**src/rtl/temp_sample_sched.sv**
```systemverilog
// Periodic round-robin sensor sampler: one sample per slot is accepted from the
// next eligible source and written into a DEPTH-entry ring buffer.
module temp_sample_sched #(
  parameter int NUM_SRC = 4,
  parameter int DATA_W  = 8,
  parameter int DEPTH   = 8,
  parameter int PERIOD  = 16,
  localparam int AW = $clog2(DEPTH),
  localparam int GW = $clog2(NUM_SRC),
  localparam int TW = $clog2(PERIOD)
) (
  input  logic                      clk,
  input  logic                      reset,
  input  logic                      enable,
  input  logic                      clear_req,
  input  logic [NUM_SRC-1:0]        src_valid,
  input  logic [NUM_SRC*DATA_W-1:0] src_data,
  output logic [NUM_SRC-1:0]        src_ready,
  output logic                      buf_wr,
  output logic [AW-1:0]             buf_addr,
  output logic [DATA_W-1:0]         buf_data,
  output logic                      buf_clear,
  output logic [GW-1:0]             grant_id,
  output logic                      window_done,
  output logic [7:0]                miss_cnt
);

  typedef enum logic [2:0] {S_IDLE, S_WAIT, S_ARB, S_WRITE, S_CLEAR} state_e;

  state_e                           state, state_nx;
  logic [NUM_SRC-1:0][DATA_W-1:0]   src_vec;
  logic [TW-1:0]                    timer;
  logic [AW-1:0]                    wr_ptr;
  logic                             clr_pend;
  logic                             arb_hit;
  logic [GW-1:0]                    arb_id;
  logic [GW-1:0]                    cand;
  int                               idx;
  logic [NUM_SRC-1:0]               ready_nx;
  logic                             wr_nx, clr_nx, done_nx;

  assign src_vec = src_data;

  // Round-robin search starting just past the last granted source.
  always_comb begin
    arb_hit = 1'b0;
    arb_id  = '0;
    idx     = 0;
    cand    = '0;
    for (int k = 1; k <= NUM_SRC; k++) begin
      idx  = (int'(grant_id) + k) % NUM_SRC;
      cand = GW'(idx);
      if (!arb_hit && src_valid[cand]) begin
        arb_hit = 1'b1;
        arb_id  = cand;
      end
    end
  end

  always_ff @(posedge clk or negedge reset)
    if (!reset) state <= S_IDLE;
    else        state <= state_nx;

  always_comb begin
    state_nx = state;
    unique case (state)
      S_IDLE:  if (enable) state_nx = (clear_req || clr_pend) ? S_CLEAR : S_WAIT;
      S_WAIT:  if (clear_req)          state_nx = S_CLEAR;
               else if (!enable)       state_nx = S_IDLE;
               else if (timer <= TW'(1)) state_nx = S_ARB;
      S_ARB:   if (clear_req)          state_nx = S_CLEAR;
               else if (!enable)       state_nx = S_IDLE;
               else if (arb_hit)       state_nx = S_WRITE;
               else                    state_nx = S_WAIT;
      S_WRITE: if (clear_req)          state_nx = S_CLEAR;
               else if (!enable)       state_nx = S_IDLE;
               else                    state_nx = S_WAIT;
      S_CLEAR: if (clear_req)          state_nx = S_CLEAR;
               else if (enable)        state_nx = S_WAIT;
               else                    state_nx = S_IDLE;
      default:                         state_nx = S_IDLE;
    endcase
  end

  // Strobes are decoded one state early so every output leaves a flop.
  always_comb begin
    ready_nx = '0;
    wr_nx    = (state_nx == S_WRITE);
    clr_nx   = (state_nx == S_CLEAR);
    done_nx  = (state == S_WRITE) && (wr_ptr == AW'(DEPTH-1));
    if (wr_nx) ready_nx[arb_id] = 1'b1;
  end

  always_ff @(posedge clk or negedge reset) begin
    if (!reset) begin
      src_ready   <= '0;
      buf_wr      <= 1'b0;
      buf_addr    <= '0;
      buf_data    <= '0;
      buf_clear   <= 1'b0;
      window_done <= 1'b0;
      grant_id    <= GW'(NUM_SRC-1);
      miss_cnt    <= '0;
      wr_ptr      <= '0;
      timer       <= '0;
      clr_pend    <= 1'b0;
    end else begin
      src_ready   <= ready_nx;
      buf_wr      <= wr_nx;
      buf_clear   <= clr_nx;
      window_done <= done_nx;
      if (wr_nx) begin
        buf_data <= src_vec[arb_id];
        buf_addr <= wr_ptr;
        grant_id <= arb_id;
      end
      if (state_nx == S_WAIT && state != S_WAIT) timer <= TW'(PERIOD-1);
      else if (state == S_WAIT)                  timer <= timer - TW'(1);
      if (state == S_ARB && state_nx == S_WAIT && miss_cnt != 8'hFF)
        miss_cnt <= miss_cnt + 8'd1;
      if (state == S_WRITE) wr_ptr <= wr_ptr + AW'(1);
      // A clear wins over the pointer bump of a write completing this cycle.
      if (state_nx == S_CLEAR) begin
        wr_ptr   <= '0;
        miss_cnt <= '0;
        clr_pend <= 1'b0;
      end else if (state == S_IDLE && clear_req) begin
        clr_pend <= 1'b1;
      end
    end
  end

endmodule
```
**config.mk**
```make
export PLATFORM = asap7
export DESIGN_NAME = temp_sample_sched
export DESIGN_NICKNAME = d
export VERILOG_FILES = /design/src/rtl/temp_sample_sched.sv
export SDC_FILE = /design/constraint.sdc
export NUM_CORES = 1
export LEC_CHECK = 0
export ABC_AREA = 1
export BUFFER_PORTS_ARGS = -buffer_cell BUFx2_ASAP7_75t_R
export CAP_MARGIN = 20
export CORE_ASPECT_RATIO = 1.5
export CORE_MARGIN = 1
export CORE_UTILIZATION = 55
export CORNER = BC
export CTS_CLUSTER_SIZE = 8
export DETAILED_ROUTE_END_ITERATION = 16
export PLACE_DENSITY = 0.88
export SLEW_MARGIN = 20
export SYNTH_ARGS = -nofsm -noshare
export SYNTH_HDL_FRONTEND = slang
export SYNTH_SLANG_ARGS = --single-unit
```
**constraint.sdc**
```tcl
# times in ps, capacitances in fF
create_clock -name clk -period 510 [get_ports clk]
set_input_delay 51 -clock clk [delete_from_list [all_inputs] [get_ports clk]]
set_output_delay 51 -clock clk [all_outputs]
set_load 10 [all_outputs]
```
==> results.tsv, run 1 <==
metric	value	unit
status	complete, no violations	
die width	9.034	um
Final Setup Violations	0	
Final Hold Vio Count	0	
Die Area	113.4	um2
CTS resizes	0	
Hold Path Class	input port to async pin	
total power divided by cell area	5282	mW/mm2
final WL	756	um
synth unique cells	26	
routability cong.	0.5600	
largest net degree at the start of global routing	39	
Post-Syn Area	40.82	um2
Final min period	354.1	ps
global-route wire length before repair	1.298	mm
vias in the first global route	3022	
register area	14.41	um2
Rows	38	
core area	71.47	um2
Clock Skew	3.779	ps
synthesized instance count	329	
worst path buffer plus inverter count	0	
CTS tree	done	
max-slew violation count	0	
post-route ant nets	0	
family with the most delay on the worst path	simple AND/OR/NAND/NOR gates	
nets@finish	472	
Vias	2944	
Max H-tree Level	2	
critical path data arrival time	380	ps
Critical Path Source Type	flop	
Fillers	385	
Placed Area	48.60	um2
slowest cell on the critical path	DFFASRHQNx1	
FFs w/ async S/R, synth	100.0	%
routed vias/inst	5.784	
Peak Freq	2.824	GHz
Post-CTS Setup Bufs	0	
design area	49.46	um2
Req. time, crit path	535	ps
1st-iter DRT viols	34	
gr usage total	8.848	%
Diodes inserted	0	
Leak	0.02600	uW
Setup TNS	0	ps
CP peak stage delay	97	ps
Crit Path Class	flop to flop	
worst-skew pair later-pin latency	40	ps
Syn. warnings	1	
RSZ-0062 raised after global routing	no	
CTS Buf Count	5	
top cells by count, synth	INVx1, AOI21x1, NAND2x1	
largest area contributor in the netlist	DFFASRHQNx1	
CTS root buffer	BUFx2	
Tcrit/Tclk final	69.44	%
headroom to the max-slew limit	54.59	%
Layout area overhead	21.14	%
post-synthesis average cell area	0.1241	um2
Worst Setup End Kind	flop	
deepest clock path buffer count	2	
wire per inst	1.485	um
VDD IR-drop max	1.810	mV
global route overflow	0	
Port Buf Inserts	67	
Slew @ Worst Pin	145.3	ps
Multi-input gate area	22.12	um2
Yosys reg bits	38	
cts hold-fix bufs	0	
Boundary Pins	68	
Detailed Routing Iterations Pass 1	2	
most frequent cell after synthesis	INVx1	
die height	12.55	um
clk sink count	38	
synth top area cells	DFFASRHQNx1, AOI21x1, NAND2x1	
Synth top area share	35.29	%
total of max-cap violations	0	
Post-route DRC	0	
clock-pin slew on the worst setup and hold paths	27	ps
layout cell share with drive strength beyond 1	29.10	%
critical-path cell list	NOR2x1 > NOR2x2 > NOR2x2 > NAND2x1 > OAI21x1 > AND2x2 > NAND3x1 > NAND2x2 > OAI21x1	
Initial Util	57.12	%
CP max FO	23	
DP HPWL	632.6	um
sequential area share after synthesis	35.29	%
Most used DFF post-synth	DFFASRHQNx1	
==> area by class of cell <==
type | count | area share (%)
Timing Repair Buffer | 67 | 9.876
Tap cell | 76 | 4.481
Inverter | 72 | 6.692
Tie cell | 38 | 3.361
Multi-Input combinational cell | 210 | 44.72
Sequential cell | 38 | 29.13
Clock buffer | 7 | 1.562
Clock inverter | 1 | 0.1769
==> routing by layer <==
metal  routed length (um)  vias to the layer above  track usage (%)
M1                      -                     1177                -
M2                    229                     1563            16.86
M3                    424                      150            19.65
M4                     53                       54            1.948
M5                     48                        0            4.394
M6                      0                        0                0
M7                      0                        -                0
==> worst paths after layout <==
| check | cells after the start | startpoint | slack [ps] | to |
|---|---|---|---|---|
| min reg2reg | 1 | miss_cnt[2] | 39 | miss_cnt[2] |
| max reg2reg | 9 | grant_id[0] | 156 | miss_cnt[4] |
| min in group clk | 3 | clear_req | 29 | clr_pend |
| min | 1 | reset | 28 | buf_addr[2] |
| max in group asynchronous | 1 | reset | 426 | grant_id[0] |
| max | 9 | grant_id[0] | 156 | miss_cnt[4] |
==> flip-flops by register name, indices dropped and copies added (netlist names), 2 cells and up <==
name,cells
wr_ptr,3
grant_id,2
buf_data,8
state,2
src_ready,4
timer,4
miss_cnt,8
buf_addr,3
==> through the flow <==
stage	worst slack, ps	util [%]	total power, uW	hold WS (ps)	instances
final	155.9	69.20	261.2	28.05	509
after global routing	141.8	69.20	270.2	27.80	509
after CTS	156.4	69.20	261.4	28.75	509
after detailed placement	160.2	67.99	187.9	38.19	501
after global placement	168.0	67.99	186.5	38.81	501
after floorplan	245.9	-	171.6	25.21	366
==> kinds of logic (layout without fill, tap and decap cells) <==
kind of cell	count (synthesis)	after routing	share of synthesized area (%)
AOI/OAI and AO/OA	80	80	21.86
xor gates and xnor gates	7	7	2.750
buffers and inverters	80	147	10.43
DFF	38	38	35.29
other	1	38	0.1071
and+or+nand+nor	123	123	29.57
==> worst reg2reg max path: stages (launching register included) <==
cell and delay [ps]:
DFFASRHQNx1 97, NOR2x1 39, NOR2x2 19, NOR2x2 19
NAND2x1 21, OAI21x1 53, AND2x2 40, NAND3x1 21
NAND2x2 19, OAI21x1 13
==> cell usage in the layout (no fill, tap or decap), types with 2 or more instances in the layout <==
| master | n |
|---|---|
| AOI21x1 | 42 |
| OAI21x1 | 21 |
| NOR2x2 | 5 |
| DFFASRHQNx1 | 38 |
| NAND3x1 | 7 |
| NOR2x1 | 29 |
| NAND2x2 | 7 |
| AO21x1 | 11 |
| OR4x1 | 2 |
| XOR2x2 | 7 |
| AND2x2 | 14 |
| BUFx2 | 72 |
| AND3x1 | 11 |
| TIEHIx1 | 38 |
| INVx2 | 4 |
| OA21x2 | 6 |
| INVx4 | 2 |
| OR2x2 | 6 |
| NAND2x1 | 40 |
| INVx1 | 66 |
==> where the power goes <==
part	leakage [uW]	internal [uW]	switching, uW
Sequential	0.00408	82.6	8.28
Combinational	0.0213	33.0	61.2
Clock	0.000663	36.6	39.5
(Power assumes the default switching activity.)
==> inputs of run 2 (changes only) <==
==> constraint.sdc (replaced) <==
# times in ps, capacitances in fF
create_clock -name clk -period 340 [get_ports clk]
set_input_delay 34 -clock clk [delete_from_list [all_inputs] [get_ports clk]]
set_output_delay 34 -clock clk [all_outputs]
set_load 10 [all_outputs]
==> run 2 against run 1 <==
First-iteration DRC count is 38% lower. Sequential share of layout area is 0.20 points lower. Clock-buffer cell count is 1 higher. Sequential cell count stayed put. Total power is 49% higher. Critical path depth is 3 higher. Largest power group unchanged. Highest routed layer unchanged.
==> results.tsv, run 2 (synthesized netlist as in run 1, its figures left out) <==
metric	value	unit
die height	12.55	um
CP peak stage delay	77	ps
Vias	2911	
Initial Util	57.12	%
Layout area overhead	21.96	%
Tcrit/Tclk final	87.04	%
Diodes inserted	0	
wire per inst	1.444	um
CTS resizes	0	
Post-CTS Setup Bufs	0	
headroom to the max-slew limit	59.58	%
cts hold-fix bufs	0	
CTS tree	done	
Worst Setup End Kind	flop	
commonest non-fill, non-tap cells in the layout	BUFx2, INVx1, AOI21x1	
Die Area	113.4	um2
deepest clock path buffer count	2	
status	complete, no violations	
nets@finish	476	
CP max FO	19	
worst r2r src	grant_id[0]	
critical-path cell list	BUFx3 > NAND2x2 > OAI21x1 > NOR2x2 > INVx4 > NAND2x2 > NAND2x2 > OAI21x1 > BUFx3 > OR2x2 > NAND2x1 > AOI21x1	
max-slew violation count	0	
gr usage total	8.535	%
Detailed Routing Iterations Pass 1	2	
Final min period	295.9	ps
Rows	38	
worst path buffer plus inverter count	3	
Post-route DRC	0	
Largest regs	buf_data x8, miss_cnt x8	
Critical Path Source	grant_id[0]	
CTS Buf Count	5	
clock-pin slew on the worst setup and hold paths	25	ps
die width	9.034	um
slowest cell on the critical path	DFFASRHQNx1	
Setup TNS	0	ps
family with the most delay on the worst path	simple AND/OR/NAND/NOR gates	
Leak	0.02641	uW
Clock Skew	3.628	ps
largest net degree at the start of global routing	39	
final core occ	69.67	%
routed vias/inst	5.674	
RSZ-0062 raised after global routing	no	
layout cell share with drive strength beyond 1	29.75	%
Boundary Pins	68	
Crit Path Class	flop to flop	
Max H-tree Level	2	
final WL	741	um
Critical Path Source Type	flop	
worst-skew pair later-pin latency	39	ps
Port Buf Inserts	67	
Final Hold Vio Count	0	
total power divided by cell area	7820	mW/mm2
reg2reg setup slack	44	ps
Final Setup Violations	0	
critical path data arrival time	322	ps
global-route wire length before repair	1.259	mm
Peak Freq	3.379	GHz
Hold Path Class	input port to async pin	
Req. time, crit path	366	ps
clk sink count	38	
most common cell after layout, fill and taps aside	BUFx2	
DP HPWL	623	um
CTS root buffer	BUFx2	
VDD IR-drop max	2.335	mV
cell repeated most along the worst path	NAND2x2	
core area	71.47	um2
routability cong.	0.5515	
global route overflow	0	
vias in the first global route	2985	
total of max-cap violations	0	
post-route ant nets	0	
Slew @ Worst Pin	129.3	ps
1st-iter DRT viols	21	
-- run 2: worst register-to-register path: stages, from the launching register on --
cell         delay (ps)
DFFASRHQNx1          77
BUFx3                35
NAND2x2              13
OAI21x1              17
NOR2x2               21
INVx4                 9
NAND2x2              11
NAND2x2              15
OAI21x1               8
BUFx3                30
OR2x2                30
NAND2x1               8
AOI21x1               9
-- run 2: worst paths after layout --
path,to,cells past startpoint
max reg2reg,buf_data[1],12
min in group clk,clr_pend,3
min reg2reg,miss_cnt[2],1
max,buf_data[1],12
min,buf_data[4],1
max in group asynchronous,grant_id[0],1
-- run 2: area by class of cell --
type / count / area [um2]
Multi-Input combinational cell: 210 / 22.12
Tie cell: 38 / 1.662
Fill cell: 378 / 21.68
Clock buffer: 8 / 0.8456
Tap cell: 76 / 2.216
Sequential cell: 38 / 14.41
Timing Repair Buffer: 71 / 5.234
Inverter: 72 / 3.310
-- run 2: metrics by stage --
step	setup WS (ps)	area, um2	hold WS [ps]	std cells	total power, uW
after global routing	38.62	49.79	10.62	513	402.7
after floorplan	75.93	42.44	8.208	366	257.4
after detailed placement	52.75	48.95	38.48	505	282.3
after global placement	57.11	48.95	37.74	505	279.8
after CTS	49.10	49.79	11.87	513	390.3
final	44.06	49.79	11.22	513	389.4
-- run 2: metal layers --
metal | GRT usage [%] | up-vias | wire length [um]
M4 | 2.172 | 51 | 67
M6 | 0 | 0 | 0
M3 | 18.68 | 170 | 402
M2 | 16.12 | 1505 | 218
M1 | - | 1185 | -
M5 | 4.466 | 0 | 52
M7 | 0 | - | 0
-- run 2: report_power, final --
part	switching (uW)	internal (uW)	total [uW]
Combinational	92.6	49.7	142
Clock	54.6	56.5	111
Sequential	11.9	124	136
==> inputs of run 3 (changes only) <==
--- a/config.mk
+++ b/config.mk
@@ -9,9 +9,10 @@
 export BUFFER_PORTS_ARGS = -buffer_cell BUFx2_ASAP7_75t_R
 export CAP_MARGIN = 20
 export CORE_ASPECT_RATIO = 1.5
-export CORE_MARGIN = 1
+export CORE_MARGIN = 2
 export CORE_UTILIZATION = 55
 export CORNER = BC
+export CTS_BUF_LIST = BUFx4_ASAP7_75t_R
 export CTS_CLUSTER_SIZE = 8
 export DETAILED_ROUTE_END_ITERATION = 16
 export PLACE_DENSITY = 0.88
==> constraint.sdc (replaced) <==
# times in ps, capacitances in fF
create_clock -name clk -period 340 [get_ports clk]
set_input_delay 34 -clock clk [delete_from_list [all_inputs] [get_ports clk]]
set_output_delay 34 -clock clk [all_outputs]
set_load 5 [all_outputs]
==> run 3 against run 2 <==
Via count is 1.9% higher. Sequential cell count is the same. Highest routed layer unchanged. Wire length up 9.4%. Non-clock buffer count did not move. Clock-buffer cell count is 2 lower. Combinational power down 3%. Total power shrank 4.0%. Fmax increased by 3.0%. First-iteration DRC count is 62% higher. Die area is 42% higher. Worst hold slack worse by 1.5 ps.
==> results.tsv, run 3 (synthesized netlist as in run 1, its figures left out) <==
metric	value	unit
CTS resizes	0	
most common cell after layout, fill and taps aside	BUFx2	
worst path buffer plus inverter count	2	
Largest regs	buf_data x8, miss_cnt x8	
largest net degree at the start of global routing	39	
Slew @ Worst Pin	128.6	ps
reg2reg setup slack	53	ps
CTS root buffer	BUFx4	
Net Sw Frac	41.63	%
family with the most delay on the worst path	simple AND/OR/NAND/NOR gates	
VDD IR-drop max	1.920	mV
Rows	38	
max-slew violation count	0	
clock share of power	26.6	%
Final Setup Violations	0	
global route overflow	0	
layout cell share with drive strength beyond 1	29.75	%
Crit Path Class	flop to flop	
Die Area	160.6	um2
Vias	2965	
Initial Util	57.12	%
Detailed Routing Iterations Pass 1	3	
Post-CTS Setup Bufs	0	
P_int	218.2	uW
DP HPWL	696	um
Placed Area	48.95	um2
Clock Skew	2.905	ps
die width	11.03	um
status	complete, no violations	
Peak Freq	3.480	GHz
critical path data arrival time	316	ps
1st-iter DRT viols	34	
critical-path cell list	BUFx3 > INVx5 > NAND2x1 > AOI21x1 > NOR2x2 > NAND2x1 > OAI21x1 > AND2x2 > NAND3x1 > NAND2x2 > OAI21x1	
cts hold-fix bufs	0	
CTS tree	done	
slowest cell on the critical path	DFFASRHQNx1	
Worst Setup End Kind	flop	
Reg power frac	36.5	%
Setup TNS	0	ps
Logic pwr share	36.9	%
Hold WS	9.751	ps
Max H-tree Level	2	
clk sink count	38	
total of max-cap violations	0	
routability cong.	0.5729	
headroom to the max-slew limit	59.80	%
global-route wire length before repair	1.338	mm
design area	49.67	um2
CP peak stage delay	40	ps
Hold Path Class	input port to async pin	
Boundary Pins	68	
Port Buf Inserts	67	
core area	71.47	um2
wire per inst	1.581	um
CP max FO	13	
Critical Path Source Type	flop	
Reg2Reg Capture Point	miss_cnt[1]	
commonest non-fill, non-tap cells in the layout	BUFx2, INVx1, AOI21x1	
Post-route DRC	0	
routed vias/inst	5.780	
Tcrit/Tclk final	84.52	%
Leak	0.02629	uW
RSZ-0062 raised after global routing	no	
Post-Layout Cell Count	513	
Layout area overhead	21.68	%
Diodes inserted	0	
Final min period	287.4	ps
worst r2r src	grant_id[0]	
CTS Buf Count	5	
clock-pin slew on the worst setup and hold paths	17	ps
placed insts	505	
FF-to-FF path depth	11	
die height	14.55	um
switching pwr	155.7	uW
Req. time, crit path	368	ps
nets@finish	476	
vias in the first global route	2917	
worst-skew pair later-pin latency	42	ps
deepest clock path buffer count	2	
total power divided by cell area	7528	mW/mm2
stages on the worst setup path	11	
gr usage total	6.379	%
final WL	811	um
Final Hold Vio Count	0	
post-route ant nets	0	
==> run 3: cell count changes in the layout (fill, tap and decap cells not counted) <==
cell    before  now
BUFx4        0    6
BUFx12       1    0
INVx2        4    6
BUFx2       73   67
BUFx8        1    0
==> run 3: final cells by class <==
class                           count  area [um2]
Multi-Input combinational cell    210       22.12
Clock buffer                        6      0.6124
Inverter                           72       3.310
Tie cell                           38       1.662
Timing Repair Buffer               71       5.234
Fill cell                         408       21.80
Sequential cell                    38       14.41
Clock inverter                      2      0.1166
Tap cell                           76       2.216
==> run 3: routing by layer <==
| metal | track usage (%) | vias up | routed length [um] |
|---|---|---|---|
| M6 | 0 | 0 | 0 |
| M7 | 0 | - | 0 |
| M1 | - | 1185 | - |
| M4 | 1.865 | 49 | 64 |
| M5 | 3.635 | 0 | 60 |
| M3 | 13.77 | 156 | 430 |
| M2 | 11.74 | 1575 | 255 |
==> run 3: power by group through the flow <==
stage	clock network, uW	registers, uW	logic (uW)
floorplan	0	138	115
global placement	0	139	137
detailed placement	0	140	138
CTS	100	137	138
global route	105	137	144
finish	99.3	136	138
==> run 3: worst reg2reg max path: cells and delay by family, from the launching register on <==
family                 cells  stage delay, ps
buffers and inverters      2              48
DFF                        1              40
AOI/OAI and AO/OA          3              62
and+or+nand+nor            6             123
==> run 3: how the worst max path moves through the flow <==
stage,start,end,slack (ps)
finish,grant_id[0],miss_cnt[1],53
detailed placement,grant_id[0],buf_data[0],55
floorplan,grant_id[0],grant_id[0],81
global route,grant_id[0],miss_cnt[1],41
CTS,grant_id[0],buf_data[0],55
global placement,grant_id[0],miss_cnt[4],64
==> run 3: through the flow <==
step           setup slack (ps)  total power (uW)  util (%)
2_1_floorplan             81.07             252.8         -
3_3_place_gp              63.54             275.9     68.48
3_5_place_dp              54.75             277.9     68.48
4_1_cts                   54.52             374.7     69.50
5_1_grt                   40.67             386.8     69.50
6_report                  52.64             373.9     69.50
